### src/rtl/boot_run_ctrl_if.sv
// Boot/run sequencer bundle: source ROM, instruction/data memory write ports, core control and status.
// With BOOT_CHECKSUM_EN defined it also carries the expected image checksum and the checksum error flag.
interface boot_run_ctrl_if #(
    parameter int SRC_AW  = 8,
    parameter int IMEM_AW = 10,
    parameter int DMEM_AW = 10
);
    logic               start;
    logic               src_rd;
    logic [SRC_AW-1:0]  src_addr;
    logic [63:0]        src_data;
    logic               imem_we;
    logic [IMEM_AW-1:0] imem_addr;
    logic [31:0]        imem_wdata;
    logic               dmem_we;
    logic [DMEM_AW-1:0] dmem_addr;
    logic [63:0]        dmem_wdata;
    logic               cpu_rst;
    logic               cpu_enable;
    logic               halt;
    logic               busy;
    logic               done;
    logic               timeout;
    logic [31:0]        cycle_count;
`ifdef BOOT_CHECKSUM_EN
    logic [63:0]        exp_checksum;
    logic               checksum_err;
`endif

    modport master (
`ifdef BOOT_CHECKSUM_EN
        input  exp_checksum,
        output checksum_err,
`endif
        input  start, src_data, halt,
        output src_rd, src_addr, imem_we, imem_addr, imem_wdata,
        output dmem_we, dmem_addr, dmem_wdata,
        output cpu_rst, cpu_enable, busy, done, timeout, cycle_count
    );

    modport slave (
`ifdef BOOT_CHECKSUM_EN
        output exp_checksum,
        input  checksum_err,
`endif
        output start, src_data, halt,
        input  src_rd, src_addr, imem_we, imem_addr, imem_wdata,
        input  dmem_we, dmem_addr, dmem_wdata,
        input  cpu_rst, cpu_enable, busy, done, timeout, cycle_count
    );
endinterface

### src/rtl/boot_run_ctrl.sv
// Boot and run sequencer: streams a ROM image into imem/dmem, releases the core, then watches it run.
// Optional image checksum check in SETTLE is enabled by defining BOOT_CHECKSUM_EN.
module boot_run_ctrl #(
    parameter int INST_WORDS  = 64,
    parameter int DATA_DWORDS = 32,
    parameter int SRC_AW      = 8,
    parameter int IMEM_AW     = 10,
    parameter int DMEM_AW     = 10,
    parameter int MAX_CYCLES  = 1000
) (
    input logic            clk_in,
    input logic            rst,
    boot_run_ctrl_if.master bus
);
    localparam int TOTAL = INST_WORDS + DATA_DWORDS;
    localparam int IW    = $clog2(TOTAL + 1);

    typedef enum logic [2:0] {
        S_IDLE,
        S_LOAD,
        S_DRAIN,
        S_SETTLE,
        S_RUN,
        S_HALTED
    } state_t;

    state_t             state_q;
    logic [IW-1:0]      rd_idx_q;
    logic               src_rd_q;
    logic               imem_we_q;
    logic               dmem_we_q;
    logic [IMEM_AW-1:0] imem_addr_q;
    logic [DMEM_AW-1:0] dmem_addr_q;
    logic               cpu_rst_q;
    logic               cpu_en_q;
    logic               busy_q;
    logic               done_q;
    logic               timeout_q;
    logic [31:0]        cycle_q;
    logic [31:0]        cycle_d;
    logic               csum_ok_d;

    assign cycle_d = cycle_q + 32'd1;

`ifdef BOOT_CHECKSUM_EN
    logic [63:0] csum_q;
    logic        csum_err_q;
    assign csum_ok_d        = (csum_q == bus.exp_checksum);
    assign bus.checksum_err = csum_err_q;
`else
    assign csum_ok_d = 1'b1;
`endif

    always_ff @(posedge clk_in) begin
        if (rst) begin
            state_q     <= S_IDLE;
            rd_idx_q    <= '0;
            src_rd_q    <= 1'b0;
            imem_we_q   <= 1'b0;
            dmem_we_q   <= 1'b0;
            imem_addr_q <= '0;
            dmem_addr_q <= '0;
            cpu_rst_q   <= 1'b1;
            cpu_en_q    <= 1'b0;
            busy_q      <= 1'b0;
            done_q      <= 1'b0;
            timeout_q   <= 1'b0;
            cycle_q     <= '0;
`ifdef BOOT_CHECKSUM_EN
            csum_q      <= '0;
            csum_err_q  <= 1'b0;
`endif
        end else begin
            // Write stage: each read lands in memory one cycle later, when its data is valid.
            imem_we_q <= src_rd_q && (rd_idx_q < IW'(INST_WORDS));
            dmem_we_q <= src_rd_q && (rd_idx_q >= IW'(INST_WORDS));
            if (src_rd_q && (rd_idx_q < IW'(INST_WORDS)))
                imem_addr_q <= IMEM_AW'(rd_idx_q) << 2;
            if (src_rd_q && (rd_idx_q >= IW'(INST_WORDS)))
                dmem_addr_q <= DMEM_AW'(rd_idx_q - IW'(INST_WORDS)) << 3;
`ifdef BOOT_CHECKSUM_EN
            if (imem_we_q || dmem_we_q)
                csum_q <= csum_q ^ bus.src_data;
`endif

            case (state_q)
                S_IDLE, S_HALTED: begin
                    if (bus.start) begin
                        state_q   <= S_LOAD;
                        rd_idx_q  <= '0;
                        src_rd_q  <= 1'b1;
                        cpu_rst_q <= 1'b1;
                        cpu_en_q  <= 1'b0;
                        busy_q    <= 1'b1;
                        done_q    <= 1'b0;
                        timeout_q <= 1'b0;
                        cycle_q   <= '0;
`ifdef BOOT_CHECKSUM_EN
                        csum_q     <= '0;
                        csum_err_q <= 1'b0;
`endif
                    end
                end
                S_LOAD: begin
                    if (rd_idx_q == IW'(TOTAL - 1)) begin
                        state_q  <= S_DRAIN;
                        src_rd_q <= 1'b0;
                    end else begin
                        rd_idx_q <= rd_idx_q + IW'(1);
                    end
                end
                S_DRAIN: begin
                    state_q   <= S_SETTLE;
                    cpu_rst_q <= 1'b0;
                end
                S_SETTLE: begin
                    busy_q <= 1'b0;
                    if (csum_ok_d) begin
                        state_q  <= S_RUN;
                        cpu_en_q <= 1'b1;
                    end else begin
                        state_q <= S_HALTED;
                        done_q  <= 1'b1;
`ifdef BOOT_CHECKSUM_EN
                        csum_err_q <= 1'b1;
`endif
                    end
                end
                S_RUN: begin
                    // The halting cycle still counts; halt outranks a simultaneous watchdog expiry.
                    cycle_q <= cycle_d;
                    if (bus.halt) begin
                        state_q  <= S_HALTED;
                        cpu_en_q <= 1'b0;
                        done_q   <= 1'b1;
                    end else if (cycle_d == 32'(MAX_CYCLES)) begin
                        state_q   <= S_HALTED;
                        cpu_en_q  <= 1'b0;
                        done_q    <= 1'b1;
                        timeout_q <= 1'b1;
                    end
                end
                default: state_q <= S_IDLE;
            endcase
        end
    end

    assign bus.src_rd      = src_rd_q;
    assign bus.src_addr    = src_rd_q ? SRC_AW'(rd_idx_q) : '0;
    assign bus.imem_we     = imem_we_q;
    assign bus.imem_addr   = imem_addr_q;
    assign bus.imem_wdata  = imem_we_q ? bus.src_data[31:0] : 32'd0;
    assign bus.dmem_we     = dmem_we_q;
    assign bus.dmem_addr   = dmem_addr_q;
    assign bus.dmem_wdata  = dmem_we_q ? bus.src_data : 64'd0;
    assign bus.cpu_rst     = cpu_rst_q;
    assign bus.cpu_enable  = cpu_en_q;
    assign bus.busy        = busy_q;
    assign bus.done        = done_q;
    assign bus.timeout     = timeout_q;
    assign bus.cycle_count = cycle_q;
endmodule
### src/flat_wrapper.sv
// flat-port wrapper written by rule: the top's interface ports become plain ports
module boot_run_ctrl_flat 
#(
    parameter int INST_WORDS  = 64,
    parameter int DATA_DWORDS = 32,
    parameter int SRC_AW      = 8,
    parameter int IMEM_AW     = 10,
    parameter int DMEM_AW     = 10,
    parameter int MAX_CYCLES  = 1000
)
  (clk_in, rst, bus_start, bus_src_data, bus_halt, bus_src_rd, bus_src_addr, bus_imem_we, bus_imem_addr, bus_imem_wdata, bus_dmem_we, bus_dmem_addr, bus_dmem_wdata, bus_cpu_rst, bus_cpu_enable, bus_busy, bus_done, bus_timeout, bus_cycle_count);
  boot_run_ctrl_if #(.SRC_AW(SRC_AW), .IMEM_AW(IMEM_AW), .DMEM_AW(DMEM_AW)) bus_i ();
  input logic clk_in;
  input logic rst;
  input wire logic [$bits(bus_i.start)-1:0] bus_start;
  input wire logic [$bits(bus_i.src_data)-1:0] bus_src_data;
  input wire logic [$bits(bus_i.halt)-1:0] bus_halt;
  output wire logic [$bits(bus_i.src_rd)-1:0] bus_src_rd;
  output wire logic [$bits(bus_i.src_addr)-1:0] bus_src_addr;
  output wire logic [$bits(bus_i.imem_we)-1:0] bus_imem_we;
  output wire logic [$bits(bus_i.imem_addr)-1:0] bus_imem_addr;
  output wire logic [$bits(bus_i.imem_wdata)-1:0] bus_imem_wdata;
  output wire logic [$bits(bus_i.dmem_we)-1:0] bus_dmem_we;
  output wire logic [$bits(bus_i.dmem_addr)-1:0] bus_dmem_addr;
  output wire logic [$bits(bus_i.dmem_wdata)-1:0] bus_dmem_wdata;
  output wire logic [$bits(bus_i.cpu_rst)-1:0] bus_cpu_rst;
  output wire logic [$bits(bus_i.cpu_enable)-1:0] bus_cpu_enable;
  output wire logic [$bits(bus_i.busy)-1:0] bus_busy;
  output wire logic [$bits(bus_i.done)-1:0] bus_done;
  output wire logic [$bits(bus_i.timeout)-1:0] bus_timeout;
  output wire logic [$bits(bus_i.cycle_count)-1:0] bus_cycle_count;
  assign bus_i.start = bus_start;
  assign bus_i.src_data = bus_src_data;
  assign bus_i.halt = bus_halt;
  assign bus_src_rd = bus_i.src_rd;
  assign bus_src_addr = bus_i.src_addr;
  assign bus_imem_we = bus_i.imem_we;
  assign bus_imem_addr = bus_i.imem_addr;
  assign bus_imem_wdata = bus_i.imem_wdata;
  assign bus_dmem_we = bus_i.dmem_we;
  assign bus_dmem_addr = bus_i.dmem_addr;
  assign bus_dmem_wdata = bus_i.dmem_wdata;
  assign bus_cpu_rst = bus_i.cpu_rst;
  assign bus_cpu_enable = bus_i.cpu_enable;
  assign bus_busy = bus_i.busy;
  assign bus_done = bus_i.done;
  assign bus_timeout = bus_i.timeout;
  assign bus_cycle_count = bus_i.cycle_count;
  boot_run_ctrl #(.INST_WORDS(INST_WORDS), .DATA_DWORDS(DATA_DWORDS), .SRC_AW(SRC_AW), .IMEM_AW(IMEM_AW), .DMEM_AW(DMEM_AW), .MAX_CYCLES(MAX_CYCLES)) u_core (.clk_in(clk_in), .rst(rst), .bus(bus_i));
endmodule
### config.mk
export PLATFORM = asap7
export DESIGN_NAME = boot_run_ctrl_flat
export DESIGN_NICKNAME = d
export VERILOG_FILES = /design/src/rtl/boot_run_ctrl_if.sv /design/src/rtl/boot_run_ctrl.sv /design/src/flat_wrapper.sv
export SDC_FILE = /design/constraint.sdc
export NUM_CORES = 1
export LEC_CHECK = 0
export BUFFER_PORTS_ARGS = -buffer_cell BUFx2_ASAP7_75t_R
export CAP_MARGIN = 20
export CORE_MARGIN = 0.5
export CORE_UTILIZATION = 45
export CORNER = TC
export CTS_CLUSTER_DIAMETER = 15
export DETAILED_ROUTE_END_ITERATION = 8
export PLACE_DENSITY = 0.8
export SYNTH_ARGS = -nofsm -noshare
export SYNTH_HDL_FRONTEND = slang
export SYNTH_SLANG_ARGS = --single-unit
### constraint.sdc
# times in ps, capacitances in fF
create_clock -name clk_in -period 395 [get_ports clk_in]
set_input_delay 59.25 -clock clk_in [delete_from_list [all_inputs] [get_ports clk_in]]
set_output_delay 59.25 -clock clk_in [all_outputs]
set_load 2 [all_outputs]
==> results of run 1 <==
[worst paths after layout]
path / slack (ps) / end / depth (start not counted) / from
setup reg to reg: 12 / u_core.state_q[1] / 8 / u_core.bus.cycle_count[4]
hold / removal: 27 / u_core.bus.src_rd / 2 / rst
setup / recovery: 12 / u_core.state_q[1] / 8 / u_core.bus.cycle_count[4]
hold reg to reg: 61 / u_core.bus.dmem_addr[9] / 2 / u_core.bus.dmem_addr[9]
[kinds of logic after synthesis]
kind of cell               count (synthesis)  synth area share, %
AOI/OAI and AO/OA                        127                 22.0
xor gates and xnor gates                   6                 1.49
adders and majority gates                  1                0.200
buffers and inverters                    120                 10.6
DFF                                       64                 28.4
other                                      1               0.0666
and+or+nand+nor                          261                 37.2
[flip-flops by register name (all words and copies together) (netlist names), 3 cells and up]
signal                  count
u_core.bus.dmem_addr        7
u_core.state_q              3
u_core.bus.imem_addr        7
u_core.rd_idx_q             7
u_core.bus.cycle_count     32
[synthesized netlist by cell type (2+ instances only)]
cell	instances	share of area, %
AND2x2_ASAP7_75t_R	115	15
INVx1_ASAP7_75t_R	71	4.7
DFFHQNx1_ASAP7_75t_R	64	28
BUFx2_ASAP7_75t_R	44	4.9
AO21x1_ASAP7_75t_R	33	4.4
NAND2x1_ASAP7_75t_R	30	4.0
OR3x1_ASAP7_75t_R	29	3.9
NOR2x1_ASAP7_75t_R	24	3.2
OA21x2_ASAP7_75t_R	24	3.7
AOI21x1_ASAP7_75t_R	19	3.4
OA211x2_ASAP7_75t_R	19	3.4
OR4x1_ASAP7_75t_R	17	2.6
AND3x1_ASAP7_75t_R	11	1.5
OAI21x1_ASAP7_75t_R	10	1.8
OR2x2_ASAP7_75t_R	9	1.2
AND4x1_ASAP7_75t_R	6	0.93
OR5x1_ASAP7_75t_R	6	1.1
NOR3x1_ASAP7_75t_R	5	1.2
OA31x2_ASAP7_75t_R	5	1.7
AO32x1_ASAP7_75t_R	4	0.71
BUFx6f_ASAP7_75t_R	4	0.89
XNOR2x2_ASAP7_75t_R	4	0.98
AND5x1_ASAP7_75t_R	3	0.53
OAI22x1_ASAP7_75t_R	3	0.67
OR3x2_ASAP7_75t_R	3	0.47
AND5x2_ASAP7_75t_R	2	0.89
AO22x1_ASAP7_75t_R	2	0.40
AOI211x1_ASAP7_75t_R	2	0.53
AOI22x1_ASAP7_75t_R	2	0.44
[routing by layer]
metal,GRT usage [%],wire length [um]
M7,0,0
M6,0,0
M5,3.61,64
M4,4.30,229
M3,24.5,795
M2,24.9,575
[power breakdown]
part	internal (W)	switching, W
clock	0.0000850	0.0000754
sequential	0.000213	0.0000134
combinational	0.0000987	0.000120
[final cells by class]
type | instances | area (um2) | area share, %
clock inverters | 3 | 0.248 | 0.287
well taps | 88 | 2.57 | 2.97
flip-flops and latches | 64 | 18.7 | 21.6
clock buffers | 13 | 1.71 | 1.98
tie cells | 7 | 0.306 | 0.355
repair buffers | 263 | 19.7 | 22.9
multi-input cells | 395 | 40.0 | 46.3
inverters | 71 | 3.11 | 3.60
[per-stage QoR]
step           hold WS [ps]  setup WS [ps]
6_report               27.4           12.4
5_1_grt                24.7           6.36
4_1_cts                25.0           11.0
3_5_place_dp           60.2           10.9
3_3_place_gp           60.8           17.9
2_1_floorplan          58.8           6.73
[critical path, delay by kind of cell, from the launching register on]
kind,cells,cell delay [ps]
flops,1,60
buf+inv,1,33
simple gates,5,208
compound gates,2,65
[cells in the final DEF (no fill, tap or decap), types with 2 or more instances in the layout]
master                count
AND2x2_ASAP7_75t_R      115
AND3x1_ASAP7_75t_R       11
AND4x1_ASAP7_75t_R        6
AND5x1_ASAP7_75t_R        3
AND5x2_ASAP7_75t_R        2
AO21x1_ASAP7_75t_R       33
AO22x1_ASAP7_75t_R        2
AO32x1_ASAP7_75t_R        4
AOI211x1_ASAP7_75t_R      2
AOI21x1_ASAP7_75t_R      19
AOI22x1_ASAP7_75t_R       2
BUFx2_ASAP7_75t_R       226
BUFx3_ASAP7_75t_R        39
BUFx4_ASAP7_75t_R         9
DFFHQNx1_ASAP7_75t_R     64
INVx1_ASAP7_75t_R        71
INVx3_ASAP7_75t_R         2
NAND2x1_ASAP7_75t_R      30
NOR2x1_ASAP7_75t_R       24
NOR3x1_ASAP7_75t_R        5
OA211x2_ASAP7_75t_R      19
OA21x2_ASAP7_75t_R       24
OA31x2_ASAP7_75t_R        5
OAI21x1_ASAP7_75t_R      10
OAI22x1_ASAP7_75t_R       3
OR2x2_ASAP7_75t_R         9
OR3x1_ASAP7_75t_R        29
OR3x2_ASAP7_75t_R         3
OR4x1_ASAP7_75t_R        17
OR5x1_ASAP7_75t_R         6
TIELOx1_ASAP7_75t_R       7
XNOR2x2_ASAP7_75t_R       4
[repair_timing]
item / in CTS / in global routing
hold endpoints to repair: 0 / 0
setup endpoints to repair: 0 / 1
setup buffers: 0 / 1
resized for setup: 0 / 0
==> Flow_metrics.wiki, run 1 <==
{| class="wikitable"
! Metric !! Value
|-
| Critical path launch point type || register
|-
| Slowest stage delay, CP || 63 ps
|-
| Number of global-route vias before repair || 5607
|-
| Filler-free cell count of the finished design || ~900
|-
| Clock tree from TritonCTS || done
|-
| Total negative slack for setup checks || 0 ps
|-
| Area added between synthesis and finish || 31.4%
|-
| Design Area, Final || about 86 um2
|-
| Core utilization of the finished layout || 60.4%
|-
| Number of maximum-capacitance violations || 0
|-
| Count of H-tree levels built during CTS || 3
|-
| Number of ports placed on the die boundary || roughly 230
|-
| Wirelength per Cell || roughly 1.8 um
|-
| Final Max Slew Viols || 0
|-
| All-layer global routing usage || between 10% and 20%
|-
| Critical path data arrival time || 434 ps
|-
| Ratio of total power to cell area || 7010 nW/um2
|-
| Largest vdd supply drop || approximately 2.5 mV
|-
| Maximum operating frequency || between 2 and 3 GHz
|-
| Worst setup skew after layout || 3.97 ps
|-
| Number of warnings issued by yosys || 1
|-
| Worst slew margin relative to its limit || roughly two fifths
|-
| Outcome || completed
|-
| Filler cell count || approximately 780
|-
| Post-synthesis async set-or-reset flop share || 0%
|-
| Number of sinks driven by the clock tree || 64
|-
| Die width || between 10 and 15 um
|-
| Routed vias || between 6000 and 7000
|-
| Worst-case clock buffer depth || 2
|-
| Static Leak || about 95 nW
|-
| Violation count after the first detailed-route iteration || 108
|-
| Pin count of the biggest net entering global routing || 66
|-
| Actual slew at the worst max-slew pin || ~190 ps
|-
| Start-to-end type of the worst setup path || register to register
|-
| Number of nets with antenna violations after routing || 0
|-
| Vias per inst || 6.66
|-
| Die Y-Extent || around 13 um
|-
| Final routed wirelength across all metal layers || ~1.7 mm
|-
| Time the final worst path needs with I/O delays and setup || between 300 and 400 ps
|-
| Effective utilization at floorplan || 45.9%
|-
| Placement row count || 44
|-
| Class of the worst hold path || input port to register
|-
| Final setup violating endpoints || 0
|-
| DRC violation count after routing || 0
|-
| Nets@finish || 879
|-
| Buffer cell driving the clock tree root || BUFx4_ASAP7_75t_R
|-
| Placed wire-length estimate || 1.32 mm
|-
| CTS buffer count || 9
|-
| Data required time of the worst path || 446 ps
|-
| Inst Count DP || about 890
|-
| Instance area at placement || between 80 and 90 um2
|-
| Core Area || about 140 um2
|-
| Synth Register Bits || 64
|-
| Kind of capture point of the worst setup path || register
|-
| Global-route wire length before repair || about 2.6 mm
|-
| Fraction of the yosys area taken by sequential cells || between 20 and 30%
|-
| Clock Latency Late Sink || 63 ps
|-
| Hold Violations, Final || 0
|-
| Clock slew at the register clock pins of the worst setup and hold paths || approximately 23 ps
|-
| Overflow left after global routing || 0
|-
| Count of input and output buffers || 224
|-
| Area of the mapped netlist || 65.7 um2
|-
| Most instantiated flip-flop cell in the synthesis netlist || DFFHQNx1_ASAP7_75t_R
|-
| Overall power || 0.000606 W
|-
| Diodes inserted || 0
|-
| Critical-path cell with the highest stage delay || OR5x1_ASAP7_75t_R
|-
| Fraction of final layout cells with drive strength greater than 1 || between 50% and 60%
|-
| Final weighted congestion in routability-driven placement || roughly 0.6
|-
| Crit path cell chain || OR5x1 -> OR3x2 -> BUFx3 -> NOR3x2 -> OA222x2 -> AND4x1 -> AO21x2 -> AND5x2
|-
| RSZ-0062 raised after global routing || no
|-
| Unique cell type count in the Yosys netlist || 39
|-
| Maximum fanout count along the critical path || 10
|-
| Synthesized instance count || 580
|-
| Cts-stage hold buffer count || 0
|-
| Ratio of final minimum period to clock period || ~97%
|-
| Syn Area/Cell || ~0.11 um2
|-
| Die area || 171 um2
|-
| First-pass iteration count of the detailed router || 3
|}
Note: power is estimated with default switching activity, not from simulation.
==> run 2: changes to the inputs <==
- CAP_MARGIN: 20 -> unset
- clock period: 395 -> 320 ps (I/O delays scaled with it)
==> Flow_metrics.wiki, run 2 (synthesis results as in run 1) <==
{| class="wikitable"
! Metric !! Value
|-
| Number of ports placed on the die boundary || 232 (unchanged)
|-
| Fraction of final layout cells with drive strength greater than 1 || 59.8% (+2.7 points)
|-
| Core Area || 143 um2 (unchanged)
|-
| Core utilization of the finished layout || 64.2% (+3.8 points)
|-
| Time the final worst path needs with I/O delays and setup || 360 ps (-23.0 ps)
|-
| Placement row count || 44 (unchanged)
|-
| Setup slack on the worst flop-to-flop path || -40 ps (-52 ps)
|-
| Number of global-route vias before repair || 5945 (+6.0%)
|-
| Worst setup skew after layout || 3.66 ps (-0.302 ps)
|-
| Effective utilization at floorplan || 45.9% (unchanged)
|-
| Kind of capture point of the worst setup path || register
|-
| Number of maximum-capacitance violations || 0 (unchanged)
|-
| Violation count after the first detailed-route iteration || 91 (-16%)
|-
| Routed vias || 6299 (+4.6%)
|-
| Worst slew margin relative to its limit || 59.0% (+18 points)
|-
| Clock Latency Late Sink || 63 ps (about the same)
|-
| Design Area, Final || 91.8 um2 (+6.3%)
|-
| Vias per inst || 6.60 (-0.88%)
|-
| Final Max Slew Viols || 0 (unchanged)
|-
| Global-route wire length before repair || 2.72 mm (+5.0%)
|-
| Static Leak || 108 nW (+13%)
|-
| Die Y-Extent || 13.1 um (unchanged)
|-
| Maximum fanout count along the critical path || 7 (-3)
|-
| Inst Count DP || 931 (+5.0%)
|-
| Diodes inserted || 0 (unchanged)
|-
| All-layer global routing usage || 12.5% (+0.74 points)
|-
| First-pass iteration count of the detailed router || 4 (+1)
|-
| Buffer cell driving the clock tree root || BUFx4_ASAP7_75t_R
|-
| Overflow left after global routing || 0 (unchanged)
|-
| Filler-free cell count of the finished design || 954 (+5.5%)
|-
| Commonest non-fill, non-tap cells in the layout || BUFx2_ASAP7_75t_R, AND2x2_ASAP7_75t_R, BUFx3_ASAP7_75t_R
|-
| Maximum operating frequency || 2.78 GHz (+6.4%)
|-
| Outcome || finished with violations
|-
| Number of nets with antenna violations after routing || 0 (unchanged)
|-
| Total internal power || 0.000521 W (+31%)
|-
| Pin count of the biggest net entering global routing || 66 (unchanged)
|-
| CTS buffer count || 9 (unchanged)
|-
| Combinational cell fraction of total power || 36.4% (+0.3 points)
|-
| Count of H-tree levels built during CTS || 3 (unchanged)
|-
| DRC violation count after routing || 0 (unchanged)
|-
| Max reg flops || 32 (unchanged)
|-
| Clock tree from TritonCTS || done
|-
| Critical path launch point type || register
|-
| Data required time of the worst path || 370 ps (-76 ps)
|-
| Die width || 13.1 um (unchanged)
|-
| Wirelength per Cell || 1.85 um (+0.51%)
|-
| Ratio of final minimum period to clock period || 112% (+16 points)
|-
| Ratio of total power to cell area || 8480 nW/um2 (+21%)
|-
| Filler cell count || 761 (-2.3%)
|-
| Instance area at placement || 88.5 um2 (+5.0%)
|-
| Worst-case setup margin in the final layout || -39.6 ps (-52.0 ps)
|-
| Final weighted congestion in routability-driven placement || 0.606 (about the same)
|-
| Final setup violating endpoints || 12 (+12)
|-
| Fraction of power consumed by sequential logic || 35.6% (-1.9 points)
|-
| Class of the worst hold path || input port to register
|-
| Area added between synthesis and finish || 39.7%
|-
| Placed wire-length estimate || 1.41 mm (+6.8%)
|-
| Largest vdd supply drop || 3.13 mV (+24%)
|-
| Critical path data arrival time || 410 ps (-24 ps)
|-
| RSZ-0062 raised after global routing || yes
|-
| Clock slew at the register clock pins of the worst setup and hold paths || 22 ps (about the same)
|-
| Number of sinks driven by the clock tree || 64 (unchanged)
|-
| Smallest hold slack || 32.8 ps (+5.34 ps)
|-
| Most frequent standard cell in the layout excluding fill and tap cells || BUFx2_ASAP7_75t_R
|-
| Hold Violations, Final || 0 (unchanged)
|-
| Final routed wirelength across all metal layers || 1.77 mm (+6.1%)
|-
| Switch share || 33.1% (-1.3 points)
|-
| Start-to-end type of the worst setup path || register to register
|-
| Actual slew at the worst max-slew pin || 131 ps (-56.2 ps)
|-
| Proportion of power drawn by the clock network || 28.0% (+1.5 points)
|-
| Count of input and output buffers || 224 (unchanged)
|-
| P_sw || 0.000258 W (+24%)
|-
| Die area || 171 um2 (unchanged)
|-
| Worst-case clock buffer depth || 2 (unchanged)
|-
| Nets@finish || 930 (+5.8%)
|-
| Failing checks || negative setup slack
|}
## run 2: changes by cell type in the layout (fill, tap and decap cells not counted), moves of 2 or more
cell	delta
BUFx2_ASAP7_75t_R	-2
BUFx4f_ASAP7_75t_R	+2
BUFx6f_ASAP7_75t_R	+9
BUFx3_ASAP7_75t_R	+42
## run 2: metrics by stage
| step | worst slack (ps) | total power [W] | TNS (ps) |
|---|---|---|---|
| after floorplan | -46.1 | 0.000504 | -237 |
| after global placement | -42.8 | 0.000566 | -212 |
| after detailed placement | -45.5 | 0.000569 | -251 |
| after CTS | -37.1 | 0.000781 | -244 |
| after global routing | -47.2 | 0.000804 | -358 |
| final | -39.6 | 0.000779 | -267 |
## run 2: power groups by stage
stage | clock (W) | sequential (W) | combinational [W]
global placement | 0 | 0.000287 | 0.000279
CTS | 0.000220 | 0.000277 | 0.000284
floorplan | 0 | 0.000280 | 0.000224
detailed placement | 0 | 0.000287 | 0.000282
global route | 0.000230 | 0.000278 | 0.000296
finish | 0.000218 | 0.000277 | 0.000284
## run 2: final timing paths
path	cells past startpoint	endpoint	startpoint
max	7	u_core.state_q[1]	u_core.bus.cycle_count[4]
min	4	u_core.bus.timeout	bus_halt
max reg2reg	7	u_core.state_q[1]	u_core.bus.cycle_count[4]
min reg2reg	2	u_core.bus.dmem_addr[9]	u_core.bus.dmem_addr[9]
## run 2: cell type report
class                      count  area, um2  share of cell area, %
timing repair buffer         314       24.7                   26.9
multi-input combinational    395       40.3                   43.8
sequential                    64       18.7                   20.3
tie                            7      0.306                  0.333
clock buffer                  13       2.03                   2.21
inverter                      71       3.11                   3.38
tap                           88       2.57                   2.79
clock inverter                 2      0.175                  0.191
## run 2: timing repair
action,in CTS,in global routing
setup buffers,7,2
hold buffers,0,0
pin swaps,12,2
endpoints found under the setup margin,11,12
resized for setup,6,1
## run 2: metal layers
layer	vias to the layer above	GRT usage, %	wire length, um
M1	2479	-	-
M2	3206	24.9	576
M3	488	27.1	873
M4	126	3.77	232
M5	0	4.78	83
M6	0	0	0
M7	-	0	0
## run 2: worst max-delay path: stages, from the launching register on
cell and delay, ps:
DFFHQNx1_ASAP7_75t_R 55, OR5x1_ASAP7_75t_R 65, OR3x2_ASAP7_75t_R 55, OR4x1_ASAP7_75t_R 52
AOI22x1_ASAP7_75t_R 23, AND4x1_ASAP7_75t_R 37, AO21x2_ASAP7_75t_R 27, AND5x2_ASAP7_75t_R 32
